[config.mk]
export PLATFORM = ihp-sg13g2
export DESIGN_NAME = uart_alu_interface_flat
export DESIGN_NICKNAME = d
export VERILOG_FILES = /design/src/rtl/uart_alu_interface_pkg.sv /design/src/rtl/uart_alu_interface_if.sv /design/src/rtl/uart_alu_interface.sv /design/src/flat_wrapper.sv
export SDC_FILE = /design/constraint.sdc
export NUM_CORES = 1
export LEC_CHECK = 0
export BUFFER_PORTS_ARGS = -buffer_cell sg13g2_buf_2
export CORE_MARGIN = 20
export CORE_UTILIZATION = 53
export CTS_CLUSTER_DIAMETER = 200
export DETAILED_ROUTE_END_ITERATION = 10
export PLACE_DENSITY = 0.93
export SLEW_MARGIN = 20
export SYNTH_ARGS = -nofsm -noshare
export SYNTH_HDL_FRONTEND = slang
export SYNTH_SLANG_ARGS = --single-unit
[constraint.sdc]
create_clock -name i_clock -period 1.2 [get_ports i_clock]
set_input_delay 0.3 -clock i_clock [delete_from_list [all_inputs] [get_ports i_clock]]
set_output_delay 0.3 -clock i_clock [all_outputs]
set_load 0.02 [all_outputs]
[src/rtl/uart_alu_interface_pkg.sv]
// Shared definitions for the UART <-> ALU byte sequencer: widths, state
// encodings and the opcode constants also used by the ALU.
package uart_alu_interface_pkg;

    localparam int unsigned NB_DATA_DEF = 8;
    localparam int unsigned NB_OP_DEF   = 6;

    typedef enum logic [2:0] {
        ST_WAIT_A  = 3'd0,
        ST_WAIT_B  = 3'd1,
        ST_WAIT_OP = 3'd2,
        ST_CALC    = 3'd3,
        ST_SEND    = 3'd4,
        ST_WAIT_TX = 3'd5
    } state_t;

    localparam logic [NB_OP_DEF-1:0] OP_ADD = 6'h20;
    localparam logic [NB_OP_DEF-1:0] OP_SUB = 6'h22;
    localparam logic [NB_OP_DEF-1:0] OP_AND = 6'h24;
    localparam logic [NB_OP_DEF-1:0] OP_OR  = 6'h25;
    localparam logic [NB_OP_DEF-1:0] OP_XOR = 6'h26;
    localparam logic [NB_OP_DEF-1:0] OP_NOR = 6'h27;
    localparam logic [NB_OP_DEF-1:0] OP_SRA = 6'h03;
    localparam logic [NB_OP_DEF-1:0] OP_SRL = 6'h02;

    // States in which a received byte cannot be accepted
    function automatic logic is_busy(input state_t s);
        return (s == ST_CALC) || (s == ST_SEND) || (s == ST_WAIT_TX);
    endfunction

endpackage

[src/rtl/uart_alu_interface_if.sv]
// Receiver/ALU/transmitter side signals of the sequencer, grouped as one bundle.
interface uart_alu_interface_if
    import uart_alu_interface_pkg::*;
#(
    parameter int unsigned NB_DATA = NB_DATA_DEF,
    parameter int unsigned NB_OP   = NB_OP_DEF
);
    logic [NB_DATA-1:0] i_rx_data;
    logic               i_rx_done;
    logic [NB_DATA-1:0] i_alu_result;
    logic               i_tx_done;
    logic [NB_DATA-1:0] o_alu_a;
    logic [NB_DATA-1:0] o_alu_b;
    logic [NB_OP-1:0]   o_alu_op;
    logic [NB_DATA-1:0] o_tx_data;
    logic               o_tx_start;
    logic               o_busy;
    logic               o_drop;

    modport master (
        input  i_rx_data, i_rx_done, i_alu_result, i_tx_done,
        output o_alu_a, o_alu_b, o_alu_op, o_tx_data, o_tx_start, o_busy, o_drop
    );

    modport slave (
        output i_rx_data, i_rx_done, i_alu_result, i_tx_done,
        input  o_alu_a, o_alu_b, o_alu_op, o_tx_data, o_tx_start, o_busy, o_drop
    );
endinterface

[src/rtl/uart_alu_interface.sv]
// Collects operand A, operand B and opcode bytes from the UART receiver,
// latches the ALU result and launches it on the UART transmitter.
module uart_alu_interface
    import uart_alu_interface_pkg::*;
#(
    parameter int unsigned NB_DATA = NB_DATA_DEF,
    parameter int unsigned NB_OP   = NB_OP_DEF
)(
    input  logic                   i_clock,
    input  logic                   i_reset,
    uart_alu_interface_if.master   bus
);

    state_t             state_q, state_nxt;
    logic [NB_DATA-1:0] alu_a_q, alu_a_nxt;
    logic [NB_DATA-1:0] alu_b_q, alu_b_nxt;
    logic [NB_OP-1:0]   alu_op_q, alu_op_nxt;
    logic [NB_DATA-1:0] tx_data_q, tx_data_nxt;
    logic               tx_start_q, tx_start_nxt;
    logic               drop_q, drop_nxt;

    always_ff @(posedge i_clock or negedge i_reset) begin
        if (!i_reset) begin
            state_q    <= ST_WAIT_A;
            alu_a_q    <= '0;
            alu_b_q    <= '0;
            alu_op_q   <= '0;
            tx_data_q  <= '0;
            tx_start_q <= 1'b0;
            drop_q     <= 1'b0;
        end else begin
            state_q    <= state_nxt;
            alu_a_q    <= alu_a_nxt;
            alu_b_q    <= alu_b_nxt;
            alu_op_q   <= alu_op_nxt;
            tx_data_q  <= tx_data_nxt;
            tx_start_q <= tx_start_nxt;
            drop_q     <= drop_nxt;
        end
    end

    always_comb begin
        state_nxt    = state_q;
        alu_a_nxt    = alu_a_q;
        alu_b_nxt    = alu_b_q;
        alu_op_nxt   = alu_op_q;
        tx_data_nxt  = tx_data_q;
        tx_start_nxt = 1'b0;
        drop_nxt     = 1'b0;

        case (state_q)
            ST_WAIT_A: begin
                if (bus.i_rx_done) begin
                    alu_a_nxt = bus.i_rx_data;
                    state_nxt = ST_WAIT_B;
                end
            end
            ST_WAIT_B: begin
                if (bus.i_rx_done) begin
                    alu_b_nxt = bus.i_rx_data;
                    state_nxt = ST_WAIT_OP;
                end
            end
            ST_WAIT_OP: begin
                if (bus.i_rx_done) begin
                    alu_op_nxt = bus.i_rx_data[NB_OP-1:0];
                    state_nxt  = ST_CALC;
                end
            end
            ST_CALC: begin
                tx_data_nxt  = bus.i_alu_result;
                tx_start_nxt = 1'b1;
                drop_nxt     = bus.i_rx_done;
                state_nxt    = ST_SEND;
            end
            ST_SEND: begin
                drop_nxt  = bus.i_rx_done;
                state_nxt = ST_WAIT_TX;
            end
            ST_WAIT_TX: begin
                // A byte coinciding with tx_done is still dropped
                drop_nxt = bus.i_rx_done;
                if (bus.i_tx_done) begin
                    state_nxt = ST_WAIT_A;
                end
            end
            default: begin
                state_nxt = ST_WAIT_A;
            end
        endcase
    end

    assign bus.o_alu_a    = alu_a_q;
    assign bus.o_alu_b    = alu_b_q;
    assign bus.o_alu_op   = alu_op_q;
    assign bus.o_tx_data  = tx_data_q;
    assign bus.o_tx_start = tx_start_q;
    assign bus.o_drop     = drop_q;
    assign bus.o_busy     = is_busy(state_q);

endmodule

[src/flat_wrapper.sv]
// flat-port wrapper written by rule: the top's interface ports become plain ports
module uart_alu_interface_flat import uart_alu_interface_pkg::*;
#(
    parameter int unsigned NB_DATA = NB_DATA_DEF,
    parameter int unsigned NB_OP   = NB_OP_DEF
)
  (i_clock, i_reset, bus_i_rx_data, bus_i_rx_done, bus_i_alu_result, bus_i_tx_done, bus_o_alu_a, bus_o_alu_b, bus_o_alu_op, bus_o_tx_data, bus_o_tx_start, bus_o_busy, bus_o_drop);
  uart_alu_interface_if #(.NB_DATA(NB_DATA), .NB_OP(NB_OP)) bus_i ();
  input  logic i_clock;
  input  logic i_reset;
  input wire logic [$bits(bus_i.i_rx_data)-1:0] bus_i_rx_data;
  input wire logic [$bits(bus_i.i_rx_done)-1:0] bus_i_rx_done;
  input wire logic [$bits(bus_i.i_alu_result)-1:0] bus_i_alu_result;
  input wire logic [$bits(bus_i.i_tx_done)-1:0] bus_i_tx_done;
  output wire logic [$bits(bus_i.o_alu_a)-1:0] bus_o_alu_a;
  output wire logic [$bits(bus_i.o_alu_b)-1:0] bus_o_alu_b;
  output wire logic [$bits(bus_i.o_alu_op)-1:0] bus_o_alu_op;
  output wire logic [$bits(bus_i.o_tx_data)-1:0] bus_o_tx_data;
  output wire logic [$bits(bus_i.o_tx_start)-1:0] bus_o_tx_start;
  output wire logic [$bits(bus_i.o_busy)-1:0] bus_o_busy;
  output wire logic [$bits(bus_i.o_drop)-1:0] bus_o_drop;
  assign bus_i.i_rx_data = bus_i_rx_data;
  assign bus_i.i_rx_done = bus_i_rx_done;
  assign bus_i.i_alu_result = bus_i_alu_result;
  assign bus_i.i_tx_done = bus_i_tx_done;
  assign bus_o_alu_a = bus_i.o_alu_a;
  assign bus_o_alu_b = bus_i.o_alu_b;
  assign bus_o_alu_op = bus_i.o_alu_op;
  assign bus_o_tx_data = bus_i.o_tx_data;
  assign bus_o_tx_start = bus_i.o_tx_start;
  assign bus_o_busy = bus_i.o_busy;
  assign bus_o_drop = bus_i.o_drop;
  uart_alu_interface #(.NB_DATA(NB_DATA), .NB_OP(NB_OP)) u_core (.i_clock(i_clock), .i_reset(i_reset), .bus(bus_i));
endmodule
Word level (Yosys, flattened, before mapping)
Index checks and enable logic that the tools add are counted.
Widths: inputs -> output; s select.
{"block": "totals", "inputBits": 20, "elab_cells": 31, "out_inout_bits": 33, "reg_bits": 35}
{"block": "op_classes", "mux": 7, "n_reduce_logical": 8, "eq_ne": 9}
{"op": "$pmux 3 s6", "count": 1}
{"op": "$mux 3", "count": 4}
{"op": "$ne 2x2->1 const B", "count": 4}
{"op": "$eq 3x2->1 const B", "count": 2}
{"op": "$eq 3x3->1 const B", "count": 2}
{"op": "$reduce_and 2->1", "count": 3}
{"op": "$reduce_and 4->1", "count": 1}
{"op": "$eq 3x1->1 const B", "count": 1}
{"op": "$logic_not 3->1", "count": 1}
{"op": "$reduce_or 3->1", "count": 1}
{"op": "$logic_or 1x1->1", "count": 2}
{"op": "$mux 1", "count": 2}

Depth between registers and ports, before layout
Gate-level depths: netlist (run 1).
{"block": "logic_depth", "depth_word": 3, "ltp_mapped": 4, "mapped_depth_nobuf": 3}

Worst setup path after synthesis (run 1)
OpenSTA, ideal clock, no wires.
{"block": "synth_path", "path_type": "input-to-reg", "from": "input bus_i_rx_done", "to": "register u_core.alu_a_q[0] (netlist: u_core.bus.o_alu_a[0])", "n_path_buf": 1, "arrival_time_ns": 0.709, "required_ns": 1.081, "path_slack_ns": 0.373, "cell_stages": 4, "setup_ns": 0.119, "cell_sequence": "nand2b_2 > or3_1 > buf_4 > mux2_1"}
{"block": "synth_between", "elab_chain_cells": 1}
{"item": "start, declared", "line": "flat_wrapper.sv:12", "text": "input wire logic [$bits(bus_i.i_rx_done)-1:0] bus_i_rx_done;"}
{"item": "$reduce_and 2->1 (no source line)"}
{"item": "end signal, assigned", "line": "uart_alu_interface.sv:33", "text": "alu_a_q <= alu_a_nxt;"}
{"item": "end, declared", "line": "uart_alu_interface.sv:15", "text": "logic [NB_DATA-1:0] alu_a_q, alu_a_nxt;"}
No other way between the ends.
A chain may end at the register's enable or synchronous reset.

Final worst setup path (run 1)
{"block": "layout_path", "from": "register u_core.state_q[1]", "to": "output bus_o_busy"}
{"block": "layout_between", "elab_chain_cells": 3, "word_cells_on_any_way": 5, "classes_between": "eq/ne: 3; reduce/logical: 2"}
{"item": "start, declared", "line": "uart_alu_interface.sv:14", "text": "state_t state_q, state_nxt;"}
{"item": "start signal, assigned", "line": "uart_alu_interface.sv:32", "text": "state_q <= state_nxt;"}
{"item": "$eq 3x2->1 / $eq 3x3->1 (equally long branches)", "line": "uart_alu_interface_pkg.sv:28", "text": "return (s == ST_CALC) || (s == ST_SEND) || (s == ST_WAIT_TX);"}
{"item": "$logic_or 1x1->1", "line": "uart_alu_interface_pkg.sv:28"}
{"item": "$logic_or 1x1->1 *", "line": "uart_alu_interface_pkg.sv:28"}
{"item": "end, declared", "line": "flat_wrapper.sv:20", "text": "output wire logic [$bits(bus_i.o_busy)-1:0] bus_o_busy;"}
Every way passes the cells marked *; elsewhere a longest branch is shown, timed or not.

==> results of run 1 <==
cell families (layout without fill, tap and decap cells):
family	Yosys count	in the layout
and+or+nand+nor	16	16
DFF	35	35
muxes	30	30
AOI/OAI and AO/OA	3	3
buffers and inverters	4	77
area by class of cell:
class | instances | area [µm²] | area share
repair buffers | 62 | 560.7 | 0.1799
inverters | 1 | 5.443 | 0.001746
clock buffers | 9 | 81.65 | 0.02619
multi-input cells | 49 | 727.6 | 0.2334
flip-flops and latches | 35 | 1715 | 0.5501
clock inverters | 5 | 27.22 | 0.008731
power groups by stage:
stage | logic [W] | clock network [W] | registers [W]
after floorplan | 0.000610 | 0 | 0.00284
after global placement | 0.00143 | 0 | 0.00257
after detailed placement | 0.00147 | 0 | 0.00261
after CTS | 0.00147 | 0.000419 | 0.00259
after global routing | 0.00155 | 0.000468 | 0.00263
final | 0.00144 | 0.000408 | 0.00258
worst min path at each step:
stage                      startpoint                 to  slack [ps]  cells past startpoint
finish                  bus_i_rx_done  u_core.bus.o_drop         230                      2
CTS                     bus_i_rx_done  u_core.bus.o_drop         220                      2
global placement    u_core.state_q[2]  u_core.state_q[1]         270                      1
floorplan           u_core.state_q[2]  u_core.state_q[1]         260                      1
global route            bus_i_rx_done  u_core.bus.o_drop         210                      2
detailed placement  u_core.state_q[2]  u_core.state_q[1]         300                      1
worst reg2reg max path, stage delays in order, from the launching register on:
cell	delay [ps]
dfrbpq_1	230
nand3b_1	100
buf_1	130
buf_1	200
mux2_1	200
state kept, by name, summed over array words and instances, names as in the netlist:
| name | count |
|---|---|
| u_core.bus.o_alu_a | 8 |
| u_core.bus.o_alu_b | 8 |
| u_core.bus.o_tx_data | 8 |
| u_core.bus.o_alu_op | 6 |
| u_core.state_q | 3 |
| u_core.bus.o_drop | 1 |
| u_core.bus.o_tx_start | 1 |
cells in the final DEF, fill, tap and decap left out, drive strengths merged:
cell     n
or2      1
nor2     2
mux2    30
nor2b    1
inv      6
a21o     1
or3      1
and2     2
dfrbpq  35
nand3b   1
a21oi    1
nand2b   4
nand3    1
buf     71
nand2    3
o21ai    1
metrics by stage:
step                setup slack [ps]  hold WS (ps)  power, W  instances  area, µm²
floorplan                      372.6         258.9  0.003452         88       2486
global placement               170.7         265.7  0.004002        147       3008
detailed placement             138.1         295.3  0.004080        147       3008
CTS                            96.82         222.7  0.004479        161       3117
global route                   15.41         206.6  0.004655        161       3117
finish                         102.1         230.3  0.004436        161       3117
routing by layer:
layer | routed length (µm) | share of wire | vias to the layer above | global-route usage
Metal2 | 2588 | 0.53 | 396 | 0.1493
Metal5 | 0 | 0 | - | 0
Metal3 | 2223 | 0.46 | 14 | 0.09827
Metal4 | 48 | 0.0099 | 0 | 0
Metal1 | - | - | 477 | -
==> out/results.ini, run 1 <==
[cells_and_area]
layout.nets=178
areaGrowthSynthToFinish_pct=25.40
fin_util=0.7117
n_antenna_cell=0
drive_above_1_share=0.3975
fillers=183

[die]
die_w_um=108.5
dieArea_mm2=0.01177
taps=0
io_pins=53
initial_utilization=0.5675
num_rows=17
core_mm2=0.004380
fp.dieH_um=108.5

[setup_path]
path_delay_family=simple AND/OR/NAND/NOR gates
crit_path_max_incr_delay_ps=220
crit_path_start=u_core.state_q[1]
critPathKind=flop to output pin
r2r_cells=4
r2r-start=u_core.state_q[2]
path_buf_inv=1
cp-start-kind=flop
end_kind=output pin
worstSetupPathDepth=3
cp_max_fo=5
cp.required_ps=900
crit_arrival_ps=800
crit_end=bus_o_busy
worstReg2RegEnd=u_core.bus.o_tx_data[3]
crit_path_top_delay_cell=dfrbpq_1
reg2reg_setup_slack_ps=220
cp_cell_sequence=nand2b_1, nand2_1, buf_2

[sta]
finalSetupTns_ps=0
finalMaxSlewViolations=0
drv_fanout=0
worst_pin_slew_ps=235.1
hold_viol_final=0
max_freq_mhz=910.9
skew_ps=7.435
setup_viol=0
maxSlewHeadroom=0.9062
rsz0062_at_grt=false
fin_crit_sh=0.9149
min_period_ps=1098

[pwr]
pwr-share-seq=0.583
p_leak_nw=102.9
power_frac_clock=0.092
ir_worst_vdd_v=0.006101
p_int_w=0.003271
p_switching_w=0.001165
p_sw_frac=0.2626
power_frac_comb=0.326
power.density_mw_per_mm2=1423

[routing]
route.detailed.wl_per_inst_um=30.19
drt_iter0_markers=27
viasPerCell=5.509
drt_first_pass_iters=4
num_vias=887
ant_nets=0
route.detailed.drc=0
wl_um=4861

[synthesis]
synthSimpleGateAreaFrac=0.06131
synth.largest_area_cell=dfrbpq_1
synth_most_common_cell=dfrbpq_1
ys_ff_latch=35
yosys_warnings=1
synth.avg_cell_area_um2=28.25
syn_inst=88
synth_nets=108
synthMuxAreaShare=0.2190
synth_area_mm2=0.002486
yosysUniqueCellTypes=19
synth_top_cell_area_share=0.6898
yosys-top-cells-count=35 x dfrbpq_1, 30 x mux2_1, 3 x nand2_1, 3 x nand2b_1
synth-compound-area-share=0.01241
synth_ff_type=dfrbpq_1
synth_comb_area_leader=multiplexers
ys_seq_area_frac=0.6898
yosys.area_share.xor_xnor=0
ys_top_cells_by_area=dfrbpq_1 69%, mux2_1 22%, buf_4 1.2%

[global_route]
grt_pass1_vias=1008
antenna_found_initial=0
grt_max_degree=9
grt_remaining_overflow=0
grt_use_total=0.06026
grt_pass1_wl_um=7452

[cts]
cts-root-buf=buf_2
clk_pin_slew_ps=60
cts_num_sinks=35
ctsResizeCount=0
cts_setup_buffers=0
cts_tree=built
h-tree-depth=3
cts_hold_buf=0
clock_path_buffers=2
numCtsBuffers=9
insertion_delay_ps=240

[placement]
hpwlAfterDp_um=4014
numPortBuffers=52
gp_congestion=0.5732

[min_path]
hp-class=primary input to flop

[run_status]
outcome=complete, no violations

[run]
maxCapViolCount=0

No activity file was read; power rests on OpenSTA's default activity.
==> run 2, diff against run 1 <==
--- a/config.mk
+++ b/config.mk
@@ -6,11 +6,14 @@
 export NUM_CORES = 1
 export LEC_CHECK = 0
 export BUFFER_PORTS_ARGS = -buffer_cell sg13g2_buf_2
+export CELL_PAD_IN_SITES_DETAIL_PLACEMENT = 1
+export CELL_PAD_IN_SITES_GLOBAL_PLACEMENT = 2
 export CORE_MARGIN = 20
-export CORE_UTILIZATION = 53
+export CORE_UTILIZATION = 37
 export CTS_CLUSTER_DIAMETER = 200
 export DETAILED_ROUTE_END_ITERATION = 10
-export PLACE_DENSITY = 0.93
+export PLACE_DENSITY = 0.92
+export SETUP_SLACK_MARGIN = 0.3
 export SLEW_MARGIN = 20
 export SYNTH_ARGS = -nofsm -noshare
 export SYNTH_HDL_FRONTEND = slang
==> out/results.ini, run 2 (synthesis gave the netlist of run 1 again) <==
[pwr]
ir_worst_vdd_v=0.006964  ; +14%
p_int_w=0.003564  ; +9.0%
p_switching_w=0.001213  ; +4.2%
power_frac_clock=0.116  ; +0.024
p_sw_frac=0.2539  ; -0.008651
p_leak_nw=184.4  ; +79%
power.density_mw_per_mm2=1433  ; +0.67%
power_frac_comb=0.348  ; +0.022
pwr-share-seq=0.536  ; -0.047

[setup_path]
r2r_cells=7  ; +3
reg2reg_setup_slack_ps=180  ; -40 ps
critPathKind=flop to flop
end_kind=flop
cp-start-kind=flop
worstReg2RegEnd=u_core.bus.o_alu_op[0]
cp_max_fo=4  ; -1
r2r-start=u_core.state_q[2]
cp.required_ps=1300  ; +400 ps
crit_arrival_ps=1120  ; +320 ps

[routing]
wl_um=5141  ; +5.8%
route.detailed.drc=0  ; unchanged
wl_metal2_um=2653  ; +2.5%
drt_first_pass_iters=3  ; -1
ant_nets=0  ; unchanged
route.detailed.wl_per_inst_um=29.55  ; -2.1%
num_vias=947  ; +6.8%
viasPerCell=5.443  ; -1.2%
wl_metal4_um=5  ; -90%
drt_iter0_markers=28  ; +3.7%
wl_metal3_um=2482  ; +12%

[cts]
cts_num_sinks=35  ; unchanged
insertion_delay_ps=220  ; -20 ps
clock_path_buffers=2  ; unchanged
clk_pin_slew_ps=40  ; -20 ps
h-tree-depth=3  ; unchanged
cts_tree=built
cts_hold_buf=0  ; unchanged
numCtsBuffers=9  ; unchanged
cts-root-buf=buf_4

[sta]
finalMaxSlewViolations=0  ; unchanged
worst_pin_slew_ps=227.3  ; -7.839 ps
min_period_ps=1018  ; -79.49 ps
skew_ps=3.219  ; -4.216 ps
finalSetupTns_ps=0  ; unchanged
hold_viol_final=0  ; unchanged
max_freq_mhz=982.0  ; +7.8%
fin_crit_sh=0.8486  ; -0.06624
maxSlewHeadroom=0.9094  ; +0.003127
drv_fanout=0  ; unchanged
setup_viol=0  ; unchanged
rsz0062_at_grt=true

[min_path]
min_to=u_core.bus.o_drop
hp-class=primary input to flop
min_from=bus_i_rx_done
worstHoldPathCells=2  ; unchanged

[die]
dieArea_mm2=0.01488  ; +26%
core_mm2=0.006169  ; +41%
fp.dieH_um=122.0  ; +12%
io_pins=53  ; unchanged
num_rows=20  ; +3
die_w_um=122.0  ; +12%
initial_utilization=0.4029  ; -0.1646
taps=0  ; unchanged

[global_route]
grt_use_total=0.05001  ; -0.01025
grt_max_degree=9  ; unchanged
grt_remaining_overflow=0  ; unchanged
antenna_found_initial=0  ; unchanged
grt_pass1_wl_um=7646  ; +2.6%
grt_pass1_vias=1045  ; +3.7%

[placement]
hpwlAfterDp_um=3916  ; -2.5%
numPortBuffers=52  ; unchanged
gp_congestion=0.5254  ; -8.3%
dp_cells=144  ; -2.0%

[cells_and_area]
layout.nets=191  ; +7.3%
areaGrowthSynthToFinish_pct=34.16
layout_commonest_cell=buf_2
final_cell_mix=54 x buf_2, 32 x dfrbpq_1, 30 x mux2_1
n_antenna_cell=0  ; unchanged
layout.cells.non_filler=174  ; +8.1%
drive_above_1_share=0.4368  ; +0.03927

[run]
maxCapViolCount=0  ; unchanged

[run_status]
outcome=complete, no violations

-- run 2: metrics by stage --
step / hold WS, ps / setup WS, ps / util / cell area (µm²) / total power [W]
final: 252.1 / 181.6 / 0.5406 / 3335 / 0.004778
after floorplan: 258.9 / 372.6 / - / 2486 / 0.003452
after global placement: 277.2 / 208.5 / 0.4818 / 2972 / 0.003995
after CTS: 243.5 / 176.5 / 0.5259 / 3244 / 0.004717
after detailed placement: 310.9 / 172.4 / 0.4818 / 2972 / 0.004044
after global routing: 243.8 / 104.0 / 0.5406 / 3335 / 0.005009
-- run 2: what timing repair did --
| item | in CTS | in global routing |
|---|---|---|
| pin swaps | 2 | 1 |
| setup buffers | 11 | 5 |
| endpoints found under the setup margin | 26 | 29 |
| gates resized for setup | 8 | 9 |
-- run 2: how the worst max path moves through the flow --
stage	start	to	cells past startpoint
floorplan	bus_i_rx_done	u_core.bus.o_alu_a[0]	4
global placement	bus_i_rx_done	u_core.bus.o_alu_a[4]	4
detailed placement	bus_i_rx_done	u_core.bus.o_alu_a[2]	4
CTS	u_core.state_q[2]	bus_o_busy	3
global route	u_core.state_q[2]	u_core.bus.o_alu_op[0]	7
finish	u_core.state_q[2]	u_core.bus.o_alu_op[0]	7
-- run 2: final cells by class --
class / count / area (µm²)
multi-input cells: 49 / 736.6
inverters: 1 / 5.443
flip-flops and latches: 35 / 1720
fillers: 389 / 2834
clock inverters: 5 / 27.22
clock buffers: 9 / 130.6
repair buffers: 75 / 714.9
-- run 2: layer usage --
metal   vias up  global-route usage  share of wire
Metal1      503                   -              -
Metal2      442              0.1207           0.52
Metal3        2             0.08362           0.48
Metal4        0                   0        0.00097
Metal5        -                   0              0
-- run 2: power by group through the flow --
stage	sequential [W]	clock, W	combinational [W]
final	0.00256	0.000552	0.00166
after detailed placement	0.00260	0	0.00145
after floorplan	0.00284	0	0.000610
after global placement	0.00258	0	0.00142
after global routing	0.00262	0.000604	0.00179
after CTS	0.00257	0.000571	0.00157
-- run 2: worst max-delay path: stages, from the launching register on --
cell      delay [ps]
dfrbpq_2         190
buf_1             80
buf_8             80
nand2b_2         120
buf_1             90
nor2_2            70
buf_4            120
mux2_1           160
==> run 3, diff against run 2 <==
--- a/config.mk
+++ b/config.mk
@@ -9,10 +9,10 @@
 export CELL_PAD_IN_SITES_DETAIL_PLACEMENT = 1
 export CELL_PAD_IN_SITES_GLOBAL_PLACEMENT = 2
 export CORE_MARGIN = 20
-export CORE_UTILIZATION = 37
+export CORE_UTILIZATION = 35
 export CTS_CLUSTER_DIAMETER = 200
 export DETAILED_ROUTE_END_ITERATION = 10
-export PLACE_DENSITY = 0.92
+export PLACE_DENSITY = 0.88
 export SETUP_SLACK_MARGIN = 0.3
 export SLEW_MARGIN = 20
 export SYNTH_ARGS = -nofsm -noshare
==> constraint.sdc (replaced) <==
create_clock -name i_clock -period 1 [get_ports i_clock]
set_input_delay 0.25 -clock i_clock [delete_from_list [all_inputs] [get_ports i_clock]]
set_output_delay 0.25 -clock i_clock [all_outputs]
set_load 0.02 [all_outputs]
==> out/results.ini, run 3 (synthesis gave the netlist of run 1 again) <==
[min_path]
min_to=u_core.bus.o_drop
min_from=bus_i_rx_done
worstHoldPathCells=2  ; unchanged
hp-class=primary input to flop

[routing]
wl_metal4_um=81  ; +1500%
ant_nets=0  ; unchanged
wl_metal3_um=2576  ; +3.8%
wl_metal2_um=3507  ; +32%
viasPerCell=5.227  ; -4.0%
num_vias=1082  ; +14%
wl_um=6166  ; +20%
top_layer_used=Metal4
drt_first_pass_iters=4  ; +1
route.detailed.wl_per_inst_um=29.79  ; +0.82%
drt_iter0_markers=60  ; +110%
route.detailed.drc=0  ; unchanged

[cts]
h-tree-depth=3  ; unchanged
cts_num_sinks=35  ; unchanged
cts-root-buf=buf_4
clock_path_buffers=2  ; unchanged
numCtsBuffers=9  ; unchanged
cts_tree=built
insertion_delay_ps=220  ; about the same
cts_hold_buf=0  ; unchanged
clk_pin_slew_ps=40  ; about the same

[run_status]
outcome=complete, no violations

[setup_path]
cp-start-kind=flop
crit_arrival_ps=1080  ; -40 ps
cp_cell_sequence=buf_4, buf_8, nand2b_1, nor2_2, buf_8, mux2_1
crit_top_cell=buf_8
path_delay_family=buffers and inverters
crit_path_top_delay_cell=dfrbpq_2
path_buf_inv=3  ; -1
critPathKind=flop to flop
end_kind=flop
crit_path_max_incr_delay_ps=200  ; about the same
worstReg2RegEnd=u_core.bus.o_alu_op[0]
cp.required_ps=1110  ; -190 ps
r2r_cells=6  ; -1
cp_max_fo=6  ; +2
r2r-start=u_core.state_q[0]
reg2reg_setup_slack_ps=30  ; -150 ps

[sta]
maxSlewHeadroom=0.9474  ; +0.03800
holdWs_ps=207.2  ; -44.89 ps
finalMaxSlewViolations=0  ; unchanged
fin_crit_sh=0.9682  ; +0.1196
worst_pin_slew_ps=132.0  ; -95.29 ps
hold_viol_final=0  ; unchanged
setup_viol=0  ; unchanged
max_freq_mhz=1033  ; +5.2%
min_period_ps=968.2  ; -50.11 ps
drv_fanout=0  ; unchanged
rsz0062_at_grt=true
finalSetupTns_ps=0  ; unchanged
skew_ps=3.380  ; +0.1616 ps

[global_route]
grt_pass1_wl_um=9136  ; +19%
grt_remaining_overflow=0  ; unchanged
grt_pass1_vias=1201  ; +15%
grt_use_total=0.05565  ; +0.005643
antenna_found_initial=0  ; unchanged
grt_max_degree=9  ; unchanged

[placement]
dp_cells=146  ; +1.4%
gp_congestion=0.5331  ; +1.5%
hpwlAfterDp_um=3914  ; about the same
numPortBuffers=52  ; unchanged
postPlaceCellArea_mm2=0.003084  ; +3.8%

[die]
die_w_um=124.3  ; +1.9%
num_rows=21  ; +5.0%
dieArea_mm2=0.01544  ; +3.8%
core_mm2=0.006668  ; +8.1%
taps=0  ; unchanged
initial_utilization=0.3728  ; -0.03015
fp.dieH_um=124.3  ; +1.9%
io_pins=53  ; unchanged

[cells_and_area]
layout.nets=222  ; +16%
seqCellArea_mm2=0.001771  ; +3.0%
areaGrowthSynthToFinish_pct=65.84
fillers=386  ; -0.77%
final_cell_mix=42 x buf_1, 37 x buf_8, 31 x dfrbpq_2
drive_above_1_share=0.5411  ; +0.1043
final_cell_area_mm2=0.004122  ; +24%
multiInputGateArea_um2=740.3  ; +0.49%
layout_commonest_cell=buf_1
n_antenna_cell=0  ; unchanged
fin_util=0.6182  ; +0.07764
layout.cells.non_filler=207  ; +19%

[pwr]
p_leak_nw=184.7  ; +0.17%
power.density_mw_per_mm2=1729  ; +21%
ir_worst_vdd_v=0.008781  ; +26%

[run]
maxCapViolCount=0  ; unchanged

## run 3: worst max path at each step
stage                 startpoint                      to  slack, ps  cells after the start
5_1_grt        u_core.state_q[0]  u_core.bus.o_alu_op[0]        -10                      6
2_1_floorplan      bus_i_rx_done   u_core.bus.o_alu_a[0]        220                      4
4_1_cts        u_core.state_q[2]              bus_o_busy         40                      3
3_3_place_gp       bus_i_rx_done  u_core.bus.o_alu_op[5]         90                      4
3_5_place_dp       bus_i_rx_done  u_core.bus.o_alu_op[3]         70                      4
6_report       u_core.state_q[0]  u_core.bus.o_alu_op[0]         30                      6
## run 3: final cells by class
cell class	instances	area share
timing repair buffer	106	0.3473
clock inverter	5	0.006602
clock buffer	11	0.03521
multi-input combinational	49	0.1796
sequential	35	0.4296
inverter	1	0.001761
## run 3: per-layer routing
metal	track usage	up-vias
Metal1	-	567
Metal2	0.1488	501
Metal3	0.08225	14
Metal4	0	0
Metal5	0	-
## run 3: power breakdown
part	switching, W	internal [W]
logic	0.00107	0.00202
registers	0.000347	0.00296
clock network	0.000356	0.000367
## run 3: metrics by stage
| stage | total power, W | worst slack, ps |
|---|---|---|
| 2_1_floorplan | 0.004178 | 223.9 |
| 3_3_place_gp | 0.004879 | 94.59 |
| 3_5_place_dp | 0.004952 | 65.97 |
| 4_1_cts | 0.006912 | 39.59 |
| 5_1_grt | 0.007438 | -10.47 |
| 6_report | 0.007129 | 31.75 |
## run 3: repair_timing
action                     CTS  global route
setup endpoints to repair   63            67
gates resized for setup     60             7
setup buffers               30            15
pin swaps                    2             3
